==> src/rtl/wallace_mac.sv <==
// Pipelined Wallace-tree multiply-accumulate with per-beat signed/unsigned mode and framed window sums.
// Latency: product 3 clocks, window sum 4 clocks after the closing beat's input edge.
// No backpressure: the pipeline advances every cycle and accepts one operand pair per clock.
module wallace_mac #(
    parameter int WIDTH     = 8,
    parameter int ACC_GUARD = 4,
    localparam int PW        = 2 * WIDTH,
    localparam int ACC_WIDTH = PW + ACC_GUARD
) (
    input  logic                 clock,
    input  logic                 reset_n,
    input  logic                 in_valid,
    input  logic                 is_signed,
    input  logic                 first,
    input  logic                 last,
    input  logic [WIDTH-1:0]     x,
    input  logic [WIDTH-1:0]     y,
    output logic [PW-1:0]        product,
    output logic                 product_valid,
    output logic [ACC_WIDTH-1:0] acc_out,
    output logic                 acc_valid,
    output logic                 overflow
);

    // Partial-product rows plus one correction row; two spare slots keep the
    // compressor indexing in range without special-casing the tail.
    localparam int NROWS = WIDTH + 1;
    localparam int NSLOT = NROWS + 2;

    localparam logic [WIDTH-1:0] MSB_MASK = WIDTH'(1) << (WIDTH - 1);
    localparam logic [WIDTH-1:0] LOW_MASK = ~MSB_MASK;
    // Baugh-Wooley correction: +2^W and +2^(2W-1), taken modulo 2^(2W).
    localparam logic [PW-1:0]    BW_CORR  = (PW'(1) << WIDTH) | (PW'(1) << (PW - 1));

    // S1 state
    logic [WIDTH-1:0] x_q, y_q;
    logic             sgn1_q, first1_q, last1_q, vld1_q;
    // S2 state
    logic [PW-1:0]    sum_q, carry_q;
    logic             sgn2_q, first2_q, last2_q, vld2_q;
    // S3 control travelling alongside product
    logic             sgn3_q, first3_q, last3_q;
    // Accumulator state
    logic [ACC_WIDTH-1:0] acc_q, acc_d;
    logic                 ovf_q, ovf_d;

    logic [PW-1:0]        pp   [NSLOT];
    logic [PW-1:0]        tree [NSLOT];
    logic [ACC_WIDTH-1:0] ext_w, base_w;
    logic [ACC_WIDTH:0]   sum_w;
    logic                 beat_ovf_w;

    // S1: capture the operand beat and its framing
    always_ff @(posedge clock or negedge reset_n) begin
        if (!reset_n) begin
            x_q      <= '0;
            y_q      <= '0;
            sgn1_q   <= 1'b0;
            first1_q <= 1'b0;
            last1_q  <= 1'b0;
            vld1_q   <= 1'b0;
        end else begin
            x_q      <= x;
            y_q      <= y;
            sgn1_q   <= is_signed;
            first1_q <= first;
            last1_q  <= last;
            vld1_q   <= in_valid;
        end
    end

    // Partial products; signed mode inverts the terms that pair exactly one sign bit
    always_comb begin
        logic [WIDTH-1:0] row;
        for (int r = 0; r < NSLOT; r++) begin
            pp[r] = '0;
        end
        for (int i = 0; i < WIDTH; i++) begin
            row = x_q & {WIDTH{y_q[i]}};
            if (sgn1_q) begin
                row = row ^ ((i == WIDTH - 1) ? LOW_MASK : MSB_MASK);
            end
            pp[i] = {{WIDTH{1'b0}}, row} << i;
        end
        pp[WIDTH] = sgn1_q ? BW_CORR : '0;
    end

    // Wallace reduction: each level compresses row triples 3:2 and leftover pairs 2:2
    always_comb begin
        logic [PW-1:0] nxt [NSLOT];
        int n;
        int m;
        tree = pp;
        n    = NROWS;
        for (int lvl = 0; lvl < NROWS; lvl++) begin
            if (n > 2) begin
                for (int r = 0; r < NSLOT; r++) begin
                    nxt[r] = '0;
                end
                m = 0;
                for (int k = 0; k < NROWS; k += 3) begin
                    if (k + 2 < n) begin
                        nxt[m]     = tree[k] ^ tree[k+1] ^ tree[k+2];
                        nxt[m+1]   = ((tree[k] & tree[k+1]) | (tree[k] & tree[k+2]) |
                                      (tree[k+1] & tree[k+2])) << 1;
                        m          = m + 2;
                    end else if (k + 1 < n) begin
                        nxt[m]     = tree[k] ^ tree[k+1];
                        nxt[m+1]   = (tree[k] & tree[k+1]) << 1;
                        m          = m + 2;
                    end else if (k < n) begin
                        nxt[m]     = tree[k];
                        m          = m + 1;
                    end
                end
                tree = nxt;
                n    = m;
            end
        end
    end

    // S2: register the two carry-save rows
    always_ff @(posedge clock or negedge reset_n) begin
        if (!reset_n) begin
            sum_q    <= '0;
            carry_q  <= '0;
            sgn2_q   <= 1'b0;
            first2_q <= 1'b0;
            last2_q  <= 1'b0;
            vld2_q   <= 1'b0;
        end else begin
            sum_q    <= tree[0];
            carry_q  <= tree[1];
            sgn2_q   <= sgn1_q;
            first2_q <= first1_q;
            last2_q  <= last1_q;
            vld2_q   <= vld1_q;
        end
    end

    // S3: carry-propagate add; product holds across invalid cycles
    always_ff @(posedge clock or negedge reset_n) begin
        if (!reset_n) begin
            product       <= '0;
            product_valid <= 1'b0;
            sgn3_q        <= 1'b0;
            first3_q      <= 1'b0;
            last3_q       <= 1'b0;
        end else begin
            if (vld2_q) begin
                product <= sum_q + carry_q;
            end
            product_valid <= vld2_q;
            sgn3_q        <= sgn2_q;
            first3_q      <= first2_q;
            last3_q       <= last2_q;
        end
    end

    // Next accumulator value and overflow, judged in the current beat's mode
    always_comb begin
        ext_w  = sgn3_q ? {{ACC_GUARD{product[PW-1]}}, product} : {{ACC_GUARD{1'b0}}, product};
        base_w = first3_q ? '0 : acc_q;
        sum_w  = {1'b0, base_w} + {1'b0, ext_w};
        if (sgn3_q) begin
            beat_ovf_w = (base_w[ACC_WIDTH-1] == ext_w[ACC_WIDTH-1]) &&
                         (sum_w[ACC_WIDTH-1] != base_w[ACC_WIDTH-1]);
        end else begin
            beat_ovf_w = sum_w[ACC_WIDTH];
        end
        acc_d = sum_w[ACC_WIDTH-1:0];
        ovf_d = (ovf_q & ~first3_q) | beat_ovf_w;
    end

    // Accumulate valid products; publish the sum and sticky overflow on the closing beat
    always_ff @(posedge clock or negedge reset_n) begin
        if (!reset_n) begin
            acc_q     <= '0;
            ovf_q     <= 1'b0;
            acc_out   <= '0;
            acc_valid <= 1'b0;
            overflow  <= 1'b0;
        end else begin
            acc_valid <= product_valid & last3_q;
            if (product_valid) begin
                acc_q <= acc_d;
                ovf_q <= ovf_d;
                if (last3_q) begin
                    acc_out  <= acc_d;
                    overflow <= ovf_d;
                end
            end
        end
    end

endmodule

==> config.mk <==
export PLATFORM = ihp-sg13g2
export DESIGN_NAME = wallace_mac
export DESIGN_NICKNAME = d
export VERILOG_FILES = /design/src/rtl/wallace_mac.sv
export SDC_FILE = /design/constraint.sdc
export NUM_CORES = 1
export LEC_CHECK = 0
export BUFFER_PORTS_ARGS = -buffer_cell sg13g2_buf_2
export CORE_UTILIZATION = 32
export CTS_CLUSTER_SIZE = 7
export DETAILED_ROUTE_END_ITERATION = 8
export PLACE_DENSITY = 0.48
export SYNTH_ARGS = -nofsm -noshare
export SYNTH_HDL_FRONTEND = slang
export SYNTH_SLANG_ARGS = --single-unit
==> constraint.sdc <==
create_clock -name clock -period 2.47 [get_ports clock]
set_input_delay 0.1235 -clock clock [delete_from_list [all_inputs] [get_ports clock]]
set_output_delay 0.1235 -clock clock [all_outputs]
set_load 0.005 [all_outputs]
Word-level counts from Yosys, hierarchy flattened:

Cells that the tools add are included.

* $add $sub $neg: 2
* multiply operators: 0
* divide/modulo/power cells: 0
* $lt $le $gt $ge: 0
* eq/ne operators: 2
* shifts and indexed selects: 0
* mux-type cells: 12
* bitwise gates (word level): 69
* reduce and logical (&&, ||, !) cells: 2

Operators by type and width (number)
* 15-bit bitwise OR: 7
* 14-bit by 15-bit AND with 15-bit output: 5
* 15-bit AND: 5
* 8-bit AND: 8
* 8-bit two-way mux: 7
* 16-bit bitwise XOR: 3
* 20-bit two-way mux: 2
* 14-bit by 16-bit bitwise XOR with 16-bit output: 2
* 11-bit by 13-bit AND with 13-bit output: 2
* 13-bit bitwise OR: 2
* 20-bit by 20-bit adder with 21-bit output: 1
* 16-bit adder: 1
* 16-bit two-way mux: 1
* 15-bit by 16-bit bitwise XOR with 16-bit output: 1
* 13-bit by 15-bit AND with 15-bit output: 1
* 14-bit by 15-bit bitwise OR with 15-bit output: 1
* 14-bit by 15-bit bitwise XOR with 15-bit output: 1
* 13-bit by 14-bit AND with 14-bit output: 1
* 13-bit by 14-bit bitwise XOR with 14-bit output: 1
* 10-bit by 13-bit AND with 13-bit output: 1
* 12-bit by 13-bit AND with 13-bit output: 1
* 11-bit by 13-bit bitwise OR with 13-bit output: 1
* 12-bit by 13-bit bitwise OR with 13-bit output: 1
* 11-bit by 13-bit bitwise XOR with 13-bit output: 1
* other kinds (22): 30

* register bits: 118
* latch bits: 0
* bits in writable memories: 0
* ROM bits: 0
* input port bits: 22
* output and inout port bits: 39
* logic and storage cells: 109
* memories: 0

Depth between registers and ports, before layout:

* word-level depth: 15
* mapped depth: 12
* depth with buffers taken out: 10

Worst setup path before layout:

No wires, ideal clock.

* path kind: register to register
* from: register product[4]
* to: register acc_out[18]
* library setup time: 0.119 ns
* arrival: 1.766 ns
* required time: 2.351 ns
* path slack: 0.585 ns
* stages on the path, launching flop included: 13
* path buffers: 2
* clock period less this slack: 1.885 ns
* path through: dfrbpq_1 buf_16 nand2_2 a221oi_1 nor2_2 or3_2 a221oi_1 and3_1 a221oi_1 buf_8 mux2_1 a221oi_1 mux2_1

* longest elaborated chain between the ends: 2

RTL lines
* start, declared: line 18 `output logic [PW-1:0] product,`
* start signal, assigned: line 151 `product <= sum_q + carry_q;`
* 20-bit two-way mux: line 162 `ext_w = sgn3_q ? {{ACC_GUARD{product[PW-1]}}, product} : {{ACC_GUARD{1'b0}}, product};`
* 20-bit by 20-bit adder with 21-bit output: line 164 `sum_w = {1'b0, base_w} + {1'b0, ext_w};`
* end signal, assigned: line 180 `acc_out <= '0;`
* end signal, assigned: line 189 `acc_out <= acc_d;`
* end, declared: line 20 `output logic [ACC_WIDTH-1:0] acc_out,`

No other way between the ends.
A chain may end at the register's enable or synchronous reset.

Worst setup path in the final report:

* from: register first3_q
* to: register acc_out[19]

* longest elaborated chain between the ends: 2

RTL lines
* start, declared: line 42 `logic sgn3_q, first3_q, last3_q;`
* start signal, assigned: line 155 `first3_q <= first2_q;`
* 20-bit two-way mux: line 163 `base_w = first3_q ? '0 : acc_q;`
* 20-bit by 20-bit adder with 21-bit output: line 164

No other way between the ends.

==> load_flow_metrics.sql <==
INSERT INTO impl_metrics (metric_group, metric, value, unit) VALUES
('synth', 'synth.top_cell.area_share', '37.25', '%'),
('detailed_routing', 'metal4_wirelength', '280', 'microns'),
('floorplan', 'core.rowCount', '56', ''),
('global_route', 'globalRouteTotalUtil', '5.987', '%'),
('setup_path', 'critPathArrivalTime', '2460', 'ps'),
('setup_path', 'timing.critical_path.to_type', 'register', ''),
('sta', 'totalNegativeSetupSlack', '0', 'ps'),
('clock_network', 'clk_latency', '370', 'ps'),
('synth', 'synthesis.nets', '1065', ''),
('detailed_routing', 'routed_wirelength', '27.96', 'mm'),
('floorplan', 'core_area', '0.04552', 'sq mm'),
('synth', 'synth_seq_area_share', '37.25', '%'),
('cells_and_area', 'most-common-layout-cells', 'sg13g2_nand2_1 (163), sg13g2_o21ai_1 (116), sg13g2_dfrbpq_1 (113)', ''),
('power', 'power_density', '530.6', 'mW/mm^2'),
('setup_path', 'type_of_the_worst_setup_path', 'reg2reg', ''),
('floorplan', 'taps', '0', ''),
('detailed_routing', 'vias_per_cell', '5.936', ''),
('synth', 'dominantRegCellSynth', 'sg13g2_dfrbpq_1', ''),
('synth', 'synth_seq_cells', '113', ''),
('cells_and_area', 'final_net_count', '1203', ''),
('sta', 'slew_viol_final', '0', ''),
('cells_and_area', 'post_route_cells_drive_above_1_share', '10.55', '%'),
('synth', 'yosys.cell_types.count', '39', ''),
('detailed_routing', 'topRoutingLayerUsed', 'Metal4', ''),
('floorplan', 'floorplan.initialDensity', '32.65', '%'),
('setup_path', 'critPathLaunchType', 'register', ''),
('setup_path', 'worstPathMaxFanout', '8', ''),
('run', 'maxCapViolCount', '0', ''),
('detailed_routing', 'detail_route.drc_violations', '0', ''),
('floorplan', 'chipWidth', '250.5', 'microns'),
('synth', 'postSynthCellCount', '1043', ''),
('clock_network', 'clock_tree_from_tritoncts', 'done', ''),
('placement', 'place_congestion', '0.4717', ''),
('sta', 'timing.final.crit_period', '2223', 'ps'),
('clock_network', 'post_cts_resize_count', '0', ''),
('status', 'failed_checks', 'fanout limit', ''),
('sta', 'rsz0062_at_grt', 'false', ''),
('global_route', 'grt-ovfl-total', '0', ''),
('global_route', 'number_of_global_route_vias_before_repair', '7372', ''),
('cells_and_area', 'fill_cells', '2928', ''),
('synth', 'post_synth_instance_area', '0.01486', 'sq mm'),
('power', 'p_leak', '1.876', 'uW'),
('sta', 'worstMarginPinSlew', '390.4', 'ps'),
('cells_and_area', 'layout.cells.most_common', 'sg13g2_nand2_1', ''),
('sta', 'drv_fanout', '1', ''),
('clock_network', 'worst_setup_hold_path_clk_slew', '20', 'ps'),
('global_route', 'grt_start_max_net_pins', '17', ''),
('synth', 'synth_warnings', '1', ''),
('clock_network', 'root_buffer', 'sg13g2_buf_8', ''),
('sta', 'worst_clock_skew', '9.174', 'ps'),
('synth', 'yosys.area.top_type', 'sg13g2_dfrbpq_1', ''),
('sta', 'report.final.hold_viol_count', '0', ''),
('detailed_routing', 'detailroute.via_count', '7088', ''),
('clock_network', 'numClockSinks', '113', ''),
('detailed_routing', 'drt_first_pass_iters', '4', ''),
('setup_path', 'worstPathRequired', '2710', 'ps'),
('status', 'run_status', 'finished, violations left', ''),
('placement', 'dpl.hpwl', '21.63', 'mm'),
('setup_path', 'regToRegSetupSlack', '250', 'ps'),
('sta', 'post-route-period-util', '90.00', '%'),
('detailed_routing', 'wl_per_cell', '23.41', 'microns'),
('floorplan', 'fp.dieArea', '0.06275', 'sq mm'),
('floorplan', 'design.portCount', '61', ''),
('global_route', 'antenna_found_initial', '0', ''),
('sta', 'final.hold.worst_slack', '1.639', 'ps'),
('global_route', 'grt_pass1_wl', '44.70', 'mm'),
('floorplan', 'chipHeight', '250.5', 'microns'),
('sta', 'report.final.setup_viol', '0', ''),
('detailed_routing', 'drt-metal2-wl', '15.21', 'mm'),
('placement', 'buffer_ports.inserted', '60', ''),
('cells_and_area', 'layout-area-overhead-vs-synth', '14.71', '%');
## worst paths after layout
| kind | start | to | cells past startpoint |
|---|---|---|---|
| min | reset_n | x_q[7]$_DFF_PN0_ | 1 |
| min reg2reg | first1_q$_DFF_PN0_ | first2_q$_DFF_PN0_ | 0 |
| max in group asynchronous | reset_n | acc_out[4]$_DFFE_PN0P_ | 4 |
| max reg2reg | first3_q$_DFF_PN0_ | acc_out[19]$_DFFE_PN0P_ | 12 |
| max | first3_q$_DFF_PN0_ | acc_out[19]$_DFFE_PN0P_ | 12 |
| min in group clock | first1_q$_DFF_PN0_ | first2_q$_DFF_PN0_ | 0 |
## layout make-up
cell class                      count  area [sq um]  share of cell area [%]
Inverter                           33         186.9                   1.096
Multi-Input combinational cell    816          8226                   48.25
Sequential cell                   113          5536                   32.47
Clock inverter                     15         81.65                  0.4789
Timing Repair Buffer              168          1513                   8.876
Clock buffer                       49          1504                   8.823
## Yosys cell counts (all sizes together), types with 10 or more instances
master  instances
nand2         165
inv            33
a21oi          76
mux2           19
a221oi         17
nor3           12
nor2           82
a21o           10
xnor2         108
nand2b         20
nand3          24
a22oi          23
nor2b          20
xor2           38
or2            24
o21ai         116
buf            81
and2           28
dfrbpq        113
## per-layer routing
layer   vias to the layer above  global-route usage, %
Metal5                        -                      0
Metal3                       69                  9.966
Metal4                        0                      0
Metal1                     3855                      -
Metal2                     3164                  14.38
## stage by stage
step           util, %  cells  setup slack (ps)  instance area, sq um  total power [uW]
2_1_floorplan        -   1043             584.6                 14860              5785
3_3_place_gp     33.25   1110             354.6                 15140              6357
3_5_place_dp     33.25   1110             258.9                 15140              6359
4_1_cts          37.45   1194             255.8                 17050              9122
5_1_grt          37.45   1194             69.77                 17050              9596
6_report         37.45   1194             246.9                 17050              9046
## critical path, stage by stage (launching register included)
cell	delay, ps
sg13g2_dfrbpq_1	270
sg13g2_buf_1	210
sg13g2_buf_1	200
sg13g2_nor2b_1	80
sg13g2_xor2_1	110
sg13g2_and4_2	110
sg13g2_and2_1	90
sg13g2_a21o_1	120
sg13g2_a221oi_1	310
sg13g2_buf_1	210
sg13g2_o21ai_1	150
sg13g2_xor2_1	130
sg13g2_o21ai_1	90
## sequential cells by signal, indices dropped and copies added (netlist names), 8 cells and up
register / cells
y_q: 8
carry_q: 10
sum_q: 16
acc_out: 20
product: 16
acc_q: 20
x_q: 8
## report_power, final
| part | internal (uW) | switching [uW] |
|---|---|---|
| Clock | 1930 | 776 |
| Sequential | 3240 | 378 |
| Combinational | 1270 | 1450 |
## what timing repair did
action / in CTS / in global routing
hold buffers: 20 / 0
setup buffers: 0 / 0
endpoints found under the hold margin: 20 / 0
## kinds of logic after synthesis
| kind of cell | Yosys count | share of synthesized area [%] |
|---|---|---|
| buffers and inverters | 114 | 7.399 |
| AND/OR/NAND/NOR | 409 | 22.81 |
| flip-flops | 113 | 37.25 |
| multiplexers | 19 | 2.332 |
| AO/OA/AOI/OAI | 242 | 15.95 |
| XOR/XNOR | 146 | 14.26 |
No activity file was read; power rests on OpenSTA's default activity.
